This design was run with modified .lib files in place of the original ASAP7 PDK's. Gate delays, capacitances and power were changed (see the excerpt below), so these are not the results of the original ASAP7. The PDK's .lef, .gds and wire RC files are unchanged.

==> config.mk <==
export PLATFORM = asap7
export DESIGN_NAME = mem_wb_stage
export DESIGN_NICKNAME = d
export VERILOG_FILES = /design/src/rtl/mem_wb_stage.sv
export SDC_FILE = /design/constraint.sdc
export NUM_CORES = 1
export LEC_CHECK = 0
export ABC_AREA = 1
export BUFFER_PORTS_ARGS = -buffer_cell BUFx4_ASAP7_75t_R
export CORE_MARGIN = 1.5
export CORE_UTILIZATION = 40
export CORNER = TC
export DETAILED_ROUTE_END_ITERATION = 6
export PLACE_DENSITY = 0.69
export SLEW_MARGIN = 10
export SYNTH_ARGS = -nofsm -noshare
export SYNTH_HDL_FRONTEND = slang
export SYNTH_SLANG_ARGS = --single-unit
export TC_NLDM_LIB_FILES = /design/modified/asap7sc7p5t_AO_RVT_TT_nldm_211120.lib /design/modified/asap7sc7p5t_INVBUF_RVT_TT_nldm_220122.lib /design/modified/asap7sc7p5t_OA_RVT_TT_nldm_211120.lib /design/modified/asap7sc7p5t_SIMPLE_RVT_TT_nldm_211120.lib /design/modified/asap7sc7p5t_SEQ_RVT_TT_nldm_220123.lib
export TNS_END_PERCENT = 1
==> constraint.sdc <==
# times in ps, capacitances in fF
create_clock -name clk -period 380 [get_ports clk]
set_clock_uncertainty 20 [all_clocks]
set_input_delay 38 -clock clk [delete_from_list [all_inputs] [get_ports clk]]
set_output_delay 38 -clock clk [all_outputs]
set_load 0.5 [all_outputs]
==> src/rtl/mem_wb_stage.sv <==
// -----------------------------------------------------------------------------
// mem_wb_stage
//   MEM/WB pipeline register and writeback formatting for the 5-stage RV32I
//   core. Captures memory-stage results, extracts and extends load data,
//   selects the final result and drives the register-file write port. The
//   writeback value (wb_write_data) doubles as the EX-stage forwarding source.
//
//   Optional feature: define WB_INSTRET_EN to add the 64-bit retired
//   instruction counter output wb_instret.
//
// Ports:
//   clk, rst_n        rising-edge clock, asynchronous active-low reset
//   stall, flush      hold / invalidate stage contents (flush has priority)
//   m_valid           MEM stage holds a valid instruction
//   m_reg_write, m_rd destination write enable and register
//   m_result_src      00=ALU, 01=load, 10=PC+4, 11=immediate
//   m_funct3          load size/sign (RV32I encoding)
//   m_alu_result      ALU result; bits [1:0] are the load byte offset
//   m_pc_plus4        PC+4 for JAL/JALR
//   m_imm             U-type immediate
//   m_mem_rdata       raw aligned word from data memory
//   wb_valid          stage holds a valid instruction
//   wb_reg_write      register-file write enable (never set for x0)
//   wb_rd             register-file write address (0 when invalid)
//   wb_write_data     formatted write data (0 when invalid)
//   wb_instret        retired instruction count (WB_INSTRET_EN only)
// -----------------------------------------------------------------------------
module mem_wb_stage #(
   parameter int unsigned XLEN = 32
) (
   input  logic            clk,
   input  logic            rst_n,
   input  logic            stall,
   input  logic            flush,
   input  logic            m_valid,
   input  logic            m_reg_write,
   input  logic [4:0]      m_rd,
   input  logic [1:0]      m_result_src,
   input  logic [2:0]      m_funct3,
   input  logic [XLEN-1:0] m_alu_result,
   input  logic [XLEN-1:0] m_pc_plus4,
   input  logic [XLEN-1:0] m_imm,
   input  logic [XLEN-1:0] m_mem_rdata,
   output logic            wb_valid,
   output logic            wb_reg_write,
   output logic [4:0]      wb_rd,
   output logic [XLEN-1:0] wb_write_data
`ifdef WB_INSTRET_EN
   ,
   output logic [63:0]     wb_instret
`endif
);

   logic            valid_q,      valid_d;
   logic            reg_write_q,  reg_write_d;
   logic [4:0]      rd_q,         rd_d;
   logic [1:0]      result_src_q, result_src_d;
   logic [2:0]      funct3_q,     funct3_d;
   logic [1:0]      offset_q,     offset_d;
   logic [XLEN-1:0] alu_result_q, alu_result_d;
   logic [XLEN-1:0] pc_plus4_q,   pc_plus4_d;
   logic [XLEN-1:0] imm_q,        imm_d;
   logic [XLEN-1:0] mem_rdata_q,  mem_rdata_d;

   // Next-state: flush only clears valid; the stale fields are masked by
   // valid on every output, so they never reach the register file.
   always_comb begin
      valid_d      = valid_q;
      reg_write_d  = reg_write_q;
      rd_d         = rd_q;
      result_src_d = result_src_q;
      funct3_d     = funct3_q;
      offset_d     = offset_q;
      alu_result_d = alu_result_q;
      pc_plus4_d   = pc_plus4_q;
      imm_d        = imm_q;
      mem_rdata_d  = mem_rdata_q;
      if (flush) begin
         valid_d = 1'b0;
      end else if (!stall) begin
         valid_d      = m_valid;
         reg_write_d  = m_reg_write;
         rd_d         = m_rd;
         result_src_d = m_result_src;
         funct3_d     = m_funct3;
         offset_d     = m_alu_result[1:0];
         alu_result_d = m_alu_result;
         pc_plus4_d   = m_pc_plus4;
         imm_d        = m_imm;
         mem_rdata_d  = m_mem_rdata;
      end
   end

   always_ff @(posedge clk or negedge rst_n) begin
      if (!rst_n) begin
         valid_q      <= 1'b0;
         reg_write_q  <= 1'b0;
         rd_q         <= '0;
         result_src_q <= '0;
         funct3_q     <= '0;
         offset_q     <= '0;
         alu_result_q <= '0;
         pc_plus4_q   <= '0;
         imm_q        <= '0;
         mem_rdata_q  <= '0;
      end else begin
         valid_q      <= valid_d;
         reg_write_q  <= reg_write_d;
         rd_q         <= rd_d;
         result_src_q <= result_src_d;
         funct3_q     <= funct3_d;
         offset_q     <= offset_d;
         alu_result_q <= alu_result_d;
         pc_plus4_q   <= pc_plus4_d;
         imm_q        <= imm_d;
         mem_rdata_q  <= mem_rdata_d;
      end
   end

   // Load formatting from registered fields only (no input-to-output path).
   logic [7:0]      load_byte;
   logic [15:0]     load_half;
   logic [XLEN-1:0] load_data;
   logic [XLEN-1:0] result;

   always_comb begin
      case (offset_q)
         2'd0:    load_byte = mem_rdata_q[7:0];
         2'd1:    load_byte = mem_rdata_q[15:8];
         2'd2:    load_byte = mem_rdata_q[23:16];
         default: load_byte = mem_rdata_q[31:24];
      endcase
      load_half = offset_q[1] ? mem_rdata_q[31:16] : mem_rdata_q[15:0];

      case (funct3_q)
         3'b000:  load_data = {{(XLEN-8){load_byte[7]}}, load_byte};
         3'b100:  load_data = {{(XLEN-8){1'b0}}, load_byte};
         3'b001:  load_data = {{(XLEN-16){load_half[15]}}, load_half};
         3'b101:  load_data = {{(XLEN-16){1'b0}}, load_half};
         default: load_data = mem_rdata_q;
      endcase

      case (result_src_q)
         2'b00:   result = alu_result_q;
         2'b01:   result = load_data;
         2'b10:   result = pc_plus4_q;
         default: result = imm_q;
      endcase
   end

   always_comb begin
      wb_valid      = valid_q;
      wb_reg_write  = valid_q & reg_write_q & (rd_q != 5'd0);
      wb_rd         = valid_q ? rd_q : 5'd0;
      wb_write_data = valid_q ? result : '0;
   end

`ifdef WB_INSTRET_EN
   logic [63:0] instret_q, instret_d;

   // Counts the held instruction on the edge it leaves the stage, so a
   // stalled instruction is counted exactly once and a flushed one never.
   always_comb begin
      instret_d = instret_q + 64'(valid_q & ~stall & ~flush);
   end

   always_ff @(posedge clk or negedge rst_n) begin
      if (!rst_n) begin
         instret_q <= '0;
      end else begin
         instret_q <= instret_d;
      end
   end

   assign wb_instret = instret_q;
`endif

endmodule

==> asap7_excerpts/config.mk <==
# Excerpt of asap7/config.mk
# A value set with ?= is a default, which the design's own settings replace.
export DONT_USE_CELLS          = *x1p*_ASAP7* *xp*_ASAP7*
export DONT_USE_CELLS          += SDF* ICG*
export PLACE_DENSITY ?= 0.60
export MIN_ROUTING_LAYER       ?= M2
export MIN_CLK_ROUTING_LAYER   ?= M4
export MAX_ROUTING_LAYER       ?= M7
==> asap7_excerpts/tech.lef <==
# Excerpt of asap7/lef/asap7_tech_1x_201209.lef
LAYER M2
  TYPE ROUTING ;
  DIRECTION HORIZONTAL ;
  WIDTH 0.018 ;
  PITCH 0.045 0.036 ;
END M2
LAYER M3
  TYPE ROUTING ;
  DIRECTION VERTICAL ;
  PITCH 0.036 ;
  WIDTH 0.018 ;
END M3
LAYER M4
  TYPE ROUTING ;
  DIRECTION HORIZONTAL ;
  PITCH 0.048 ;
  WIDTH 0.024 ;
END M4
LAYER M5
  TYPE ROUTING ;
  DIRECTION VERTICAL ;
  PITCH 0.048 ;
  WIDTH 0.024 ;
END M5
LAYER M6
  TYPE ROUTING ;
  DIRECTION HORIZONTAL ;
  PITCH 0.064 ;
  WIDTH 0.032 ;
END M6
LAYER M7
  TYPE ROUTING ;
  DIRECTION VERTICAL ;
  PITCH 0.064 ;
  WIDTH 0.032 ;
  TYPE ROUTING ;
  DIRECTION VERTICAL ;
END M7
# Excerpt of asap7/lef/asap7sc7p5t_28_R_1x_220121a.lef
SITE asap7sc7p5t
  CLASS CORE ;
  SIZE 0.054 BY 0.270 ;
END asap7sc7p5t
==> asap7_excerpts/setRC.tcl <==
# Excerpt of asap7/setRC.tcl
# Resistance in kohm and capacitance in fF, per um of wire. Final timing uses extracted values instead.
set_layer_rc -layer M2 -resistance 4.62311E-02 -capacitance 1.84542E-01
set_layer_rc -layer M3 -resistance 3.63251E-02 -capacitance 1.53955E-01
set_layer_rc -layer M4 -resistance 2.03083E-02 -capacitance 1.89434E-01
set_layer_rc -layer M5 -resistance 1.93005E-02 -capacitance 1.71593E-01
set_layer_rc -layer M6 -resistance 1.18619E-02 -capacitance 1.76146E-01
set_layer_rc -layer M7 -resistance 1.25311E-02 -capacitance 1.47030E-01
set_wire_rc -signal -resistance 3.23151E-02 -capacitance 1.73323E-01
set_wire_rc -clock -resistance 5.13971E-02 -capacitance 1.44549E-01
==> asap7_excerpts/modified/cells.lib <==
/* Modified .lib (not the original ASAP7 values) */
/* Excerpt of the modified library that the flow read. It holds, for a selection of cell families,
   the type with the most total area after synthesis of the first run. Some cells of the worst setup
   path after layout of the first run are included. Some of that path's arcs have their delay table,
   with only the index points near the path's slews and loads. Further tables are examples, with
   their first few index points only. Units and nominal conditions, the same in each file, are given
   once. Everything else is left out. */
/* /design/modified/asap7sc7p5t_AO_RVT_TT_nldm_211120.lib (modified) */
library (asap7sc7p5t_AO_RVT_TT_nldm_211120) {
  delay_model : table_lookup;
  capacitive_load_unit (1,ff);
  leakage_power_unit : "1pW";
  time_unit : "1ps";
  voltage_unit : "1V";
  input_threshold_pct_fall : 50;
  input_threshold_pct_rise : 50;
  nom_voltage : 0.7;
  output_threshold_pct_fall : 50;
  output_threshold_pct_rise : 50;
  slew_lower_threshold_pct_fall : 10;
  slew_lower_threshold_pct_rise : 10;
  slew_upper_threshold_pct_fall : 90;
  slew_upper_threshold_pct_rise : 90;
  lu_table_template (delay_template_7x7_x1) {
    variable_1 : input_net_transition;
    variable_2 : total_output_net_capacitance;
  }
  power_lut_template (power_template_7x7_x1) {
    variable_1 : input_transition_time;
    variable_2 : total_output_net_capacitance;
  }
  cell (AO21x1_ASAP7_75t_R) {
    area : 0.08748;
    leakage_power () {
      value : 225.679;
    }
    pin (Y) {
      direction : output;
      function : "(A1 * A2) + (B)";
      internal_power () {
        related_pin : "B";
        when : "(!A1 * !A2)";
        rise_power (power_template_7x7_x1) {
          index_1 ("5, 10, 20");
          index_2 ("0.72, 1.44");
          values ( \
            "0.16778, 0.174509", \
            "0.160874, 0.167223", \
            "0.154108, 0.159459" \
          );
        }
      }
    }
    pin (A1) {
      direction : input;
      capacitance : 0.511543;
      rise_capacitance : 0.511543;
      fall_capacitance : 0.503681;
    }
    pin (A2) {
      direction : input;
      capacitance : 0.524418;
      rise_capacitance : 0.524418;
      fall_capacitance : 0.524041;
    }
    pin (B) {
      direction : input;
      capacitance : 0.525078;
      rise_capacitance : 0.519349;
      fall_capacitance : 0.525078;
    }
  }
  cell (AOI21x1_ASAP7_75t_R) {
    area : 0.11664;
    pin (Y) {
      direction : output;
      function : "(!A1 * !B) + (!A2 * !B)";
      timing () {
        related_pin : "A2";
        timing_sense : negative_unate;
        timing_type : combinational;
        cell_rise (delay_template_7x7_x1) {
          index_1 ("10, 20");
          index_2 ("0.72, 1.44, 2.88");
          values ( \
            "12.7872, 15.9376, 22.1064", \
            "15.5279, 18.8867, 25.0989" \
          );
        }
      }
    }
    pin (A1) {
      direction : input;
      capacitance : 1.02352;
      rise_capacitance : 1.01092;
      fall_capacitance : 1.02352;
    }
    pin (A2) {
      direction : input;
      capacitance : 0.886226;
      rise_capacitance : 0.886226;
      fall_capacitance : 0.885468;
    }
    pin (B) {
      direction : input;
      capacitance : 1.04362;
      rise_capacitance : 1.04362;
      fall_capacitance : 1.04181;
    }
  }
}
/* /design/modified/asap7sc7p5t_INVBUF_RVT_TT_nldm_220122.lib (modified) */
library (asap7sc7p5t_INVBUF_RVT_TT_nldm_211120) {
  lu_table_template (delay_template_7x7_x1) {
    variable_1 : input_net_transition;
    variable_2 : total_output_net_capacitance;
  }
  cell (BUFx2_ASAP7_75t_R) {
    area : 0.0729;
    leakage_power () {
      value : 231.924;
    }
    pin (Y) {
      direction : output;
      function : "A";
    }
    pin (A) {
      direction : input;
      capacitance : 0.582364;
      rise_capacitance : 0.582364;
      fall_capacitance : 0.582311;
    }
  }
  cell (BUFx6f_ASAP7_75t_R) {
    area : 0.1458;
    pin (Y) {
      direction : output;
      function : "A";
      timing () {
        related_pin : "A";
        timing_sense : positive_unate;
        timing_type : combinational;
        cell_fall (delay_template_7x7_x1) {
          index_1 ("20, 40, 80");
          index_2 ("5.76, 11.52");
          values ( \
            "19.0179, 22.0698", \
            "23.9779, 27.1358", \
            "30.8718, 34.1615" \
          );
        }
      }
    }
    pin (A) {
      direction : input;
      capacitance : 1.31113;
      rise_capacitance : 1.30984;
      fall_capacitance : 1.31113;
    }
  }
  cell (INVx1_ASAP7_75t_R) {
    area : 0.04374;
    leakage_power () {
      value : 83.9004;
    }
    pin (Y) {
      direction : output;
      function : "!A";
      timing () {
        related_pin : "A";
        timing_sense : negative_unate;
        timing_type : combinational;
        cell_fall (delay_template_7x7_x1) {
          index_1 ("20, 40, 80");
          index_2 ("0.72, 1.44");
          values ( \
            "9.90398, 13.1068", \
            "13.0036, 17.4661", \
            "17.0104, 23.2435" \
          );
        }
      }
    }
    pin (A) {
      direction : input;
      capacitance : 0.588932;
      rise_capacitance : 0.588932;
      fall_capacitance : 0.588665;
    }
  }
}
/* /design/modified/asap7sc7p5t_OA_RVT_TT_nldm_211120.lib (modified) */
library (asap7sc7p5t_OA_RVT_TT_nldm_211120) {
  lu_table_template (delay_template_7x7_x1) {
    variable_1 : input_net_transition;
    variable_2 : total_output_net_capacitance;
  }
  cell (OAI21x1_ASAP7_75t_R) {
    area : 0.11664;
    leakage_power () {
      value : 257.756;
    }
    pin (Y) {
      direction : output;
      function : "(!A1 * !A2) + (!B)";
      timing () {
        related_pin : "A1";
        timing_sense : negative_unate;
        timing_type : combinational;
        cell_rise (delay_template_7x7_x1) {
          index_1 ("5, 10");
          index_2 ("0.72, 1.44, 2.88");
          values ( \
            "12.8112, 16.3449, 23.3581", \
            "14.6923, 18.2615, 25.3189" \
          );
        }
      }
    }
    pin (A1) {
      direction : input;
      capacitance : 1.346;
      rise_capacitance : 1.346;
      fall_capacitance : 1.32743;
    }
    pin (A2) {
      direction : input;
      capacitance : 1.15252;
      rise_capacitance : 1.15252;
      fall_capacitance : 1.15243;
    }
    pin (B) {
      direction : input;
      capacitance : 1.51333;
      rise_capacitance : 1.51075;
      fall_capacitance : 1.51333;
    }
  }
}
/* /design/modified/asap7sc7p5t_SIMPLE_RVT_TT_nldm_211120.lib (modified) */
library (asap7sc7p5t_SIMPLE_RVT_TT_nldm_211120) {
  lu_table_template (delay_template_7x7_x1) {
    variable_1 : input_net_transition;
    variable_2 : total_output_net_capacitance;
  }
  power_lut_template (power_template_7x7_x1) {
    variable_1 : input_transition_time;
    variable_2 : total_output_net_capacitance;
  }
  cell (AND4x1_ASAP7_75t_R) {
    area : 0.10206;
    leakage_power () {
      value : 123.451;
    }
    pin (Y) {
      direction : output;
      function : "(A * B * C * D)";
      timing () {
        related_pin : "A";
        timing_sense : positive_unate;
        timing_type : combinational;
        cell_rise (delay_template_7x7_x1) {
          index_1 ("5, 10");
          index_2 ("0.72, 1.44");
          values ( \
            "28.5295, 32.9981", \
            "29.7523, 34.2591" \
          );
        }
      }
    }
    pin (A) {
      direction : input;
      capacitance : 0.71949;
      rise_capacitance : 0.71809;
      fall_capacitance : 0.71949;
    }
    pin (B) {
      direction : input;
      capacitance : 0.66855;
      rise_capacitance : 0.66855;
      fall_capacitance : 0.654814;
    }
    pin (C) {
      direction : input;
      capacitance : 0.664658;
      rise_capacitance : 0.664658;
      fall_capacitance : 0.648669;
    }
    pin (D) {
      direction : input;
      capacitance : 0.687013;
      rise_capacitance : 0.687013;
      fall_capacitance : 0.67131;
    }
  }
  cell (NAND2x1_ASAP7_75t_R) {
    area : 0.08748;
    leakage_power () {
      value : 82.112;
    }
    pin (Y) {
      direction : output;
      function : "(!A) + (!B)";
      timing () {
        related_pin : "A";
        timing_sense : negative_unate;
        timing_type : combinational;
        cell_rise (delay_template_7x7_x1) {
          index_1 ("20, 40, 80");
          index_2 ("0.72, 1.44, 2.88");
          values ( \
            "19.0583, 22.6929, 29.7516", \
            "25.8111, 30.6376, 38.8957", \
            "35.3214, 42.1655, 53.182" \
          );
        }
      }
    }
    pin (A) {
      direction : input;
      capacitance : 1.00008;
      rise_capacitance : 1.00008;
      fall_capacitance : 0.963511;
    }
    pin (B) {
      direction : input;
      capacitance : 1.00023;
      rise_capacitance : 0.998731;
      fall_capacitance : 1.00023;
    }
  }
  cell (NOR2x1_ASAP7_75t_R) {
    area : 0.08748;
    leakage_power () {
      value : 81.2422;
    }
    pin (Y) {
      direction : output;
      function : "(!A * !B)";
      internal_power () {
        related_pin : "B";
        rise_power (power_template_7x7_x1) {
          index_1 ("5, 10, 20");
          index_2 ("0.72, 1.44, 2.88");
          values ( \
            "0.383176, 0.390686, 0.396082", \
            "0.371028, 0.382583, 0.385788", \
            "0.362687, 0.368844, 0.375685" \
          );
        }
      }
    }
    pin (A) {
      direction : input;
      capacitance : 1.09148;
      rise_capacitance : 1.05048;
      fall_capacitance : 1.09148;
    }
    pin (B) {
      direction : input;
      capacitance : 1.10873;
      rise_capacitance : 1.10873;
      fall_capacitance : 1.10603;
    }
  }
  cell (NOR3x2_ASAP7_75t_R) {
    area : 0.2916;
    pin (Y) {
      direction : output;
      function : "(!A * !B * !C)";
      timing () {
        related_pin : "A";
        timing_sense : negative_unate;
        timing_type : combinational;
        cell_rise (delay_template_7x7_x1) {
          index_1 ("20, 40");
          index_2 ("1.44, 2.88");
          values ( \
            "13.9367, 17.5582", \
            "17.1871, 21.8851" \
          );
        }
      }
    }
    pin (A) {
      direction : input;
      capacitance : 2.90251;
      rise_capacitance : 2.90251;
      fall_capacitance : 2.89396;
    }
    pin (B) {
      direction : input;
      capacitance : 2.83851;
      rise_capacitance : 2.72742;
      fall_capacitance : 2.83851;
    }
    pin (C) {
      direction : input;
      capacitance : 2.61849;
      rise_capacitance : 2.49522;
      fall_capacitance : 2.61849;
    }
  }
  cell (OR3x1_ASAP7_75t_R) {
    area : 0.08748;
    leakage_power () {
      value : 93.8472;
    }
    pin (Y) {
      direction : output;
      function : "(A) + (B) + (C)";
      timing () {
        related_pin : "A";
        timing_sense : positive_unate;
        timing_type : combinational;
        cell_rise (delay_template_7x7_x1) {
          index_1 ("5, 10, 20");
          index_2 ("0.72, 1.44");
          values ( \
            "14.9013, 18.3288", \
            "16.778, 20.1991", \
            "19.998, 23.4274" \
          );
        }
      }
    }
    pin (A) {
      direction : input;
      capacitance : 0.508698;
      rise_capacitance : 0.508698;
      fall_capacitance : 0.506894;
    }
    pin (B) {
      direction : input;
      capacitance : 0.475633;
      rise_capacitance : 0.465899;
      fall_capacitance : 0.475633;
    }
    pin (C) {
      direction : input;
      capacitance : 0.475879;
      rise_capacitance : 0.465237;
      fall_capacitance : 0.475879;
    }
  }
  cell (TIEHIx1_ASAP7_75t_R) {
    area : 0.04374;
    leakage_power () {
      value : 1.7449;
    }
    pin (H) {
      direction : output;
      function : "1";
    }
  }
}
/* /design/modified/asap7sc7p5t_SEQ_RVT_TT_nldm_220123.lib (modified) */
library (asap7sc7p5t_SEQ_RVT_TT_nldm_220123) {
  lu_table_template (delay_template_7x7) {
    variable_1 : input_net_transition;
    variable_2 : total_output_net_capacitance;
  }
  power_lut_template (passive_power_template_7x1) {
    variable_1 : input_transition_time;
  }
  cell (DFFASRHQNx1_ASAP7_75t_R) {
    area : 0.37908;
    leakage_power () {
      value : 530.941;
    }
    pin (QN) {
      direction : output;
      function : "IQN";
      timing () {
        related_pin : "CLK";
        timing_sense : non_unate;
        timing_type : rising_edge;
        cell_fall (delay_template_7x7) {
          index_1 ("5, 10, 20");
          index_2 ("2.88, 5.76");
          values ( \
            "70.5769, 84.6776", \
            "72.3927, 86.4932", \
            "75.9215, 90.0246" \
          );
        }
      }
    }
    pin (CLK) {
      direction : input;
      capacitance : 0.573995;
      rise_capacitance : 0.573995;
      fall_capacitance : 0.571759;
      internal_power () {
        when : "(!D * !RESETN * !SETN * !QN)";
        rise_power (passive_power_template_7x1) {
          index_1 ("5, 10, 20");
          values ( \
            "0.323087, 0.319571, 0.313666" \
          );
        }
      }
    }
    pin (D) {
      direction : input;
      capacitance : 0.696482;
      rise_capacitance : 0.696482;
      fall_capacitance : 0.692856;
    }
    pin (RESETN) {
      direction : input;
      capacitance : 0.91734;
      rise_capacitance : 0.91734;
      fall_capacitance : 0.914282;
    }
    pin (SETN) {
      direction : input;
      capacitance : 1.33852;
      rise_capacitance : 1.33578;
      fall_capacitance : 1.33852;
    }
    ff (IQN,IQNN) {
      clear : "!SETN";
      clocked_on : "CLK";
      next_state : "!D";
      preset : "!RESETN";
    }
  }
}
The following results are with the modified .lib, not the original.
Use of the excerpt's cells after synthesis of the first run
{ "synth_cells_by_type": {"columns": ["cell_type", "n", "total_area_um2"], "rows": [
  ["DFFASRHQNx1", 140, 53.071],
  ["NOR2x1", 178, 15.571],
  ["AO21x1", 146, 12.772],
  ["AOI21x1", 81, 9.448],
  ["OAI21x1", 34, 3.966],
  ["INVx1", 83, 3.630],
  ["BUFx2", 48, 3.499],
  ["NAND2x1", 14, 1.225],
  ["OR3x1", 6, 0.525],
  ["BUFx6f", 3, 0.437],
  ["NOR3x2", 1, 0.292],
  ["AND4x1", 2, 0.204],
  ["TIEHIx1", 1, 0.044],
  ["other types (14)", 63, 7.582],
  ["total", 800, 112.266]
]} }

Slew, load and delay along the final worst setup path of the first run
Extracted parasitics: loads include the wires, and delays are computed at the effective capacitance, not at the whole load.
{ "layout_launch": {"kind": "flip-flop to output port", "launch_clock_arrival_ps": 68.6} }
{ "layout_arcs": {"columns": ["cell_type", "arc", "edges", "input_wire_delay_ps", "input_transition_ps", "fanout", "output_load_fF", "arc_delay_ps"], "rows": [
  ["DFFASRHQNx1", "CLK to QN", "rise to fall", 0.0, 13.3, 3, 3.23, 75.1],
  ["NAND2x1", "A to Y", "fall to rise", 0.5, 43.3, 3, 2.85, 39.8],
  ["AOI21x1", "A2 to Y", "rise to fall", 0.2, 45.5, 1, 2.93, 25.1],
  ["NOR3x2", "A to Y", "fall to rise", 0.2, 36.0, 3, 2.86, 20.9],
  ["AOI21x1", "A2 to Y", "rise to fall", 0.2, 27.7, 2, 3.62, 23.4],
  ["BUFx6f", "A to Y", "fall to fall", 0.2, 42.7, 8, 9.13, 24.7],
  ["AOI21x1", "A2 to Y", "fall to rise", 3.4, 18.2, 1, 0.91, 15.9],
  ["INVx1", "A to Y", "rise to fall", 0.1, 21.7, 1, 0.94, 11.2],
  ["AOI21x1", "A2 to Y", "fall to rise", 0.1, 11.7, 1, 1.25, 15.5],
  ["BUFx4f", "A to Y", "rise to rise", 0.1, 38.6, 1, 0.75, 19.2]
]} }
{ "layout_path_end": {"t_arrival_ps": 344.3, "t_required_ps": 322.0, "setup_slack_ps": -22.3} }

The following results are with the modified .lib, not the original.
==> run_results.csv, run 1 <==
group,metric,value,unit
outcome,outcome,"finished with violations",
outcome,violations,"setup timing",
synth,synth.most_common_cell,"NOR2x1",
synth,yosys-top-cells-area,"DFFASRHQNx1, NOR2x1, AO21x1",
critical_path,cp.arrival,344,ps
synth,synthTopCellsByCount,"NOR2x1, AO21x1, DFFASRHQNx1",
floorplanning,die_h,19.8,um
clock_network,cts_buffers,17,
clock_network,clkSlewWorstSetupHoldPaths,14,ps
route,via_count,10200,
pwr,pwr_density_cell,8950,mW/mm2
critical_path,path_buf_inv,3,
timing,setup_tns,-539,ps
route,wl_m3,1.72,mm
critical_path,crit_chain,"NAND2x1 -> AOI21x1 -> NOR3x2 -> AOI21x1 -> BUFx6f -> AOI21x1 -> INVx1 -> AOI21x1 -> BUFx4f",
timing,setup_viol,31,
timing,min_period_over_period,106,%
synth,synth_area,112,um2
critical_path,ff2ff_setup_slack,158,ps
timing,postLayoutSetupSlackWorst,-22.3,ps
synth,yosysTopAreaCell,"DFFASRHQNx1",
global_routing,overflow,0,
final_layout,area_growth,57.7,%
timing,slew_headroom,16.8,%
timing,finalHoldViolCount,0,
route,drt-m2-wl,1.20,mm
placement,gp_congestion,0.564,
timing,max_freq,2490,MHz
timing,worstMarginPinSlew,266,ps
route,drc_errors,0,
clock_network,cts_root_buffer,"BUFx4",
placement,dp_hpwl,2.18,mm
placement,port_buffers,182,
timing,finalMaxSlewViolations,0,
global_routing,groute.usage.overall,9.88,%
global_routing,grt_pass1_wl,4.85,mm
critical_path,worstSetupPathType,"flop to output port",
route,top_layer_used,"M5",
synth,yosys_warnings,1,
synth,async_flop_share,100,%
timing,fin_crit,402,ps
clock_network,clock_sinks,140,
synth,ys_types,27,
critical_path,cp_slowest_cell,"DFFASRHQNx1",
pwr,finalPower,0.00158,W
clock_network,htreeDepth,4,
synth,synthFlopType,"DFFASRHQNx1",
synth,synth_top_area_share,47.3,%
clock_network,cts_tree,"built",
final_layout,drive_gt1_share,46.7,%
clock_network,clk_latency,72,ps
critical_path,cpMostUsedCell,"AOI21x1",
critical_path,cp_top_family,"compound AO/OA/AOI/OAI gates",
route,vias_per_cell,6.07,
route,first_pass_iters,4,
synth,avgSynthCellArea,0.140,um2
pwr,vdd_drop_max,3550,uV
job,drv_cap,0,
route,wl_m4,278,um
final_layout,finalNetCount,1694,
placement,dp_slack,15.1,ps
pwr,p_leak,225,nW
floorplanning,dieArea,390,um2
synth,seq_area_frac_synth,47.3,%
floorplanning,ios,183,
final_layout,antenna_cells,0,
route,antenna_left,0,
global_routing,grt_start_max_net_pins,177,
critical_path,crit_fanout,8,
route,wire_per_inst,1.99,um
timing,rsz0062_at_grt,"yes",
route,route.final.wire_length,3.35,mm
synth,synth_seq_cells,140,
floorplanning,initial_core_util,40.7,%
critical_path,required,322,ps
synth,syn_inst,800,
clock_network,clockBufferDepth,2,
global_routing,grt_pass1_vias,9154,
critical_path,start_kind,"flop",
floorplanning,core_area,276,um2
critical_path,slowest_delay,75,ps
route,drtIter0Drc,271,
floorplanning,fp-row-count,61,
floorplanning,die_x,19.8,um
critical_path,crit_path_end_kind,"output port",
hold_path,hold_path.class,"input port to async pin",
[per-layer routing]
layer  track usage [%]  vias up
M1                   -     3979
M7                   0        -
M4                2.79      116
M5                3.94        0
M6                   0        0
M2                22.2     5540
M3                19.7      593
[flip-flops by register name, indices dropped and copies added (netlist names), 2 cells and up]
signal	cells
mem_rdata_q	32
funct3_q	3
pc_plus4_q	32
imm_q	32
result_src_q	2
alu_result_q	31
rd_q	5
[cells by family (layout without fill, tap and decap cells)]
group / count (synthesis) / after routing / synth area share, %
AND/OR/NAND/NOR: 208 / 208 / 16.6
AO/OA/AOI/OAI: 309 / 309 / 28.8
flip-flops: 140 / 140 / 47.3
buffers and inverters: 142 / 766 / 7.34
other: 1 / 140 / 0.0390
[power breakdown]
part / internal [W] / switching (W) / total (W)
Clock: 0.000219 / 0.000213 / 0.000432
Sequential: 0.000505 / 0.0000583 / 0.000563
Combinational: 0.000347 / 0.000242 / 0.000589
[final cells by class]
class                           instances  area [um2]
Timing Repair Buffer                  647        54.5
Tie cell                              140        6.12
Tap cell                              122        3.56
Sequential cell                       140        53.1
Clock buffer                           18        3.44
Clock inverter                         14        1.36
Inverter                               87        3.97
Fill cell                            1379        98.6
Multi-Input combinational cell        517        51.0
[final timing paths]
check | from | to | cells past startpoint
worst max-delay path | mem_rdata_q[15] | wb_write_data[17] | 9
worst min-delay path | rst_n | imm_q[27] | 5
worst max register to register | funct3_q[1] | funct3_q[1] | 4
worst min register to register | alu_result_q[22] | alu_result_q[22] | 2
max in group asynchronous | rst_n | mem_rdata_q[11] | 5
min in group clk | m_mem_rdata[19] | mem_rdata_q[19] | 4
[stage by stage]
stage	cell area [um2]	util (%)	hold WS [ps]	std cells
finish	177	64.2	3.45	1685
global route	177	64.2	0.575	1685
CTS	164	59.5	-28.3	1512
detailed placement	139	50.4	46.1	1213
global placement	139	50.4	47.7	1213
floorplan	118	-	-4.22	939
[worst register-to-register path: stages, from the launching register on]
cell and delay (ps):
DFFASRHQNx1 83, BUFx3 43, NOR2x1 19, AO21x1 25
BUFx2 16
[cell usage in the layout (no fill, tap or decap), types with 12 or more instances in the layout]
cell type    count
OA22x2          19
AO21x1         146
INVx1           82
DFFASRHQNx1    140
NOR2x1         178
TIEHIx1        140
BUFx4f          25
BUFx3           32
BUFx4          158
OAI21x1         34
BUFx10          17
OA21x2          19
AOI21x1         81
NAND2x1         12
BUFx2          422
[repair_timing]
| item | CTS | global route |
|---|---|---|
| hold buffers | 253 | 169 |
| endpoints found under the hold margin | 206 | 58 |
| setup buffers | 14 | 3 |
| cloned | 0 | 1 |
| pin swaps | 11 | 7 |
| setup endpoints to repair | 32 | 32 |
Power figures use the tool's default switching activity.
==> run 2: changes to the inputs <==
SKIP_LAST_GASP = 1   (was unset)
The following results are with the modified .lib, not the original.
==> run_results.csv, run 2 (synthesis results as in run 1) <==
group,metric,value,unit
clock_network,clkSlewWorstSetupHoldPaths,14,ps
final_layout,finalNetCount,1694,
critical_path,slowest_delay,75,ps
route,wl_m4,278,um
clock_network,cts_tree,"built",
pwr,seqPwrFrac,35.6,%
clock_network,clk_latency,72,ps
placement,dp_hpwl,2.18,mm
clock_network,clockBufferDepth,2,
route,vias_per_cell,6.11,
pwr,clkPwrFrac,27.3,%
hold_path,min_path_cells,4,
timing,fin_crit,402,ps
route,antenna_left,0,
final_layout,drive_gt1_share,46.6,%
placement,port_buffers,182,
critical_path,cp_top_family,"compound AO/OA/AOI/OAI gates",
floorplanning,fp-row-count,61,
clock_network,cts_buffers,17,
floorplanning,ios,183,
placement,placed_cells,1213,
critical_path,worstReg2RegStart,"funct3_q[1]",
timing,max_freq,2490,MHz
route,drtIter0Drc,287,
critical_path,ff2ff_setup_slack,158,ps
route,first_pass_iters,4,
placement,gp_congestion,0.564,
hold_path,hold_start,"m_mem_rdata[14]",
critical_path,cpMostUsedCell,"AOI21x1",
critical_path,required,322,ps
critical_path,startpoint,"mem_rdata_q[15]",
final_layout,area_growth,57.6,%
pwr,vdd_drop_max,3570,uV
route,via_count,10300,
route,wl_m3,1.72,mm
floorplanning,dieArea,390,um2
pwr,p_leak,224,nW
floorplanning,core_area,276,um2
global_routing,groute.usage.overall,9.90,%
hold_path,holdPathEnd,"mem_rdata_q[14]",
critical_path,r2r-end,"funct3_q[1]",
final_layout,instances_no_fill,1685,
critical_path,cp.arrival,344,ps
hold_path,hold_path.class,"input port to flop",
route,wire_per_inst,1.99,um
global_routing,grt_start_max_net_pins,177,
placement,dp_slack,15.1,ps
floorplanning,die_x,19.8,um
global_routing,overflow,0,
timing,postLayoutSetupSlackWorst,-21.7,ps
pwr,p_sw_share,32.4,%
job,drv_cap,0,
critical_path,reg2regPathDepth,4,
placement,placed_cell_area,139,um2
global_routing,grt_pass1_wl,4.86,mm
route,drt-m2-wl,1.20,mm
timing,worstMarginPinSlew,240,ps
final_layout,stdcell_area,177,um2
outcome,outcome,"finished with violations",
critical_path,crit_chain,"NAND2x1 -> AOI21x1 -> NOR3x2 -> AOI21x1 -> BUFx6f -> AOI21x1 -> INVx1 -> AOI21x1 -> BUFx4f",
route,route.final.wire_length,3.35,mm
pwr,pwr-share-comb,37.1,%
timing,rsz0062_at_grt,"yes",
timing,slew_headroom,25.1,%
critical_path,crit_path_end_kind,"output port",
timing,min_period_over_period,106,%
pwr,power.switching,0.000513,W
final_layout,antenna_cells,0,
critical_path,worstSetupPathType,"flop to output port",
critical_path,path_buf_inv,3,
clock_network,cts_root_buffer,"BUFx4",
pwr,pwr_density_cell,8940,mW/mm2
floorplanning,initial_core_util,40.7,%
pwr,p_int,0.00107,W
floorplanning,die_h,19.8,um
final_layout,reg_top3,"imm_q (32), mem_rdata_q (32), pc_plus4_q (32)",
timing,finalMaxSlewViolations,0,
global_routing,grt_pass1_vias,9160,
route,drc_errors,0,
final_layout,final_util,64.2,%
critical_path,crit_fanout,8,
critical_path,start_kind,"flop",
clock_network,htreeDepth,4,
final_layout,layout_common_cells,"BUFx2, NOR2x1, BUFx4",
timing,finalHoldViolCount,0,
timing,setup_viol,32,
critical_path,cp_slowest_cell,"DFFASRHQNx1",
outcome,violations,"setup timing",
clock_network,clock_sinks,140,
final_layout,mostFrequentLayoutCell,"BUFx2",
[run 2: cell types whose count changed in the layout (fill, tap and decap cells not counted)]
cell and change:
INVx2 -1, INVx4 -1, BUFx5 -1, INVx1 +1, BUFx6f -2, INVx3 +1
BUFx3 +2, BUFx4 +1
[run 2: layout make-up]
| class | count | area [um2] |
|---|---|---|
| Tap cell | 122 | 3.56 |
| Clock buffer | 18 | 3.44 |
| Clock inverter | 14 | 1.36 |
| Timing Repair Buffer | 647 | 54.4 |
| Sequential cell | 140 | 53.1 |
| Fill cell | 1372 | 98.8 |
| Multi-Input combinational cell | 517 | 51.0 |
| Inverter | 87 | 3.94 |
| Tie cell | 140 | 6.12 |
[run 2: tightest hold or removal path: stages]
cell and delay [ps]:
BUFx2 12, BUFx4 19, BUFx2 14, AO21x1 23
[run 2: metrics by stage]
step | setup TNS (ps) | hold WS, ps | power (W)
after floorplan | 0 | -4.22 | 0.000914
final | -577 | 4.00 | 0.00158
after CTS | -538 | -28.3 | 0.00153
after global placement | 0 | 47.7 | 0.00102
after global routing | -1049 | 0.575 | 0.00163
after detailed placement | 0 | 46.1 | 0.00102
[run 2: what timing repair did]
item	4_1_cts	5_1_grt
pin swaps	7	7
hold buffers	253	169
setup buffers	14	3
setup endpoints to repair	32	32
cloned	0	1
hold endpoints to repair	206	58
[run 2: how the worst max path moves through the flow]
stage	to	slack, ps	cells after the start
floorplan	wb_write_data[23]	68	8
global placement	wb_write_data[21]	20	9
detailed placement	wb_write_data[24]	15	9
CTS	wb_write_data[14]	-20	11
global route	wb_write_data[24]	-37	9
finish	wb_write_data[24]	-22	9
[run 2: power groups by stage]
stage,sequential [W],combinational [W],clock (W)
after global placement,0.000572,0.000446,0
final,0.000563,0.000588,0.000432
after CTS,0.000562,0.000531,0.000434
after floorplan,0.000561,0.000353,0
after detailed placement,0.000572,0.000448,0
after global routing,0.000566,0.000610,0.000451
[run 2: layer usage]
layer / track usage (%) / share of wire (%) / vias to the layer above
M1: - / - / 3979
M2: 22.3 / 36 / 5593
M3: 19.7 / 51 / 612
M4: 2.79 / 8.3 / 116
M5: 3.94 / 4.5 / 0
M6: 0 / 0 / 0
M7: 0 / 0 / -
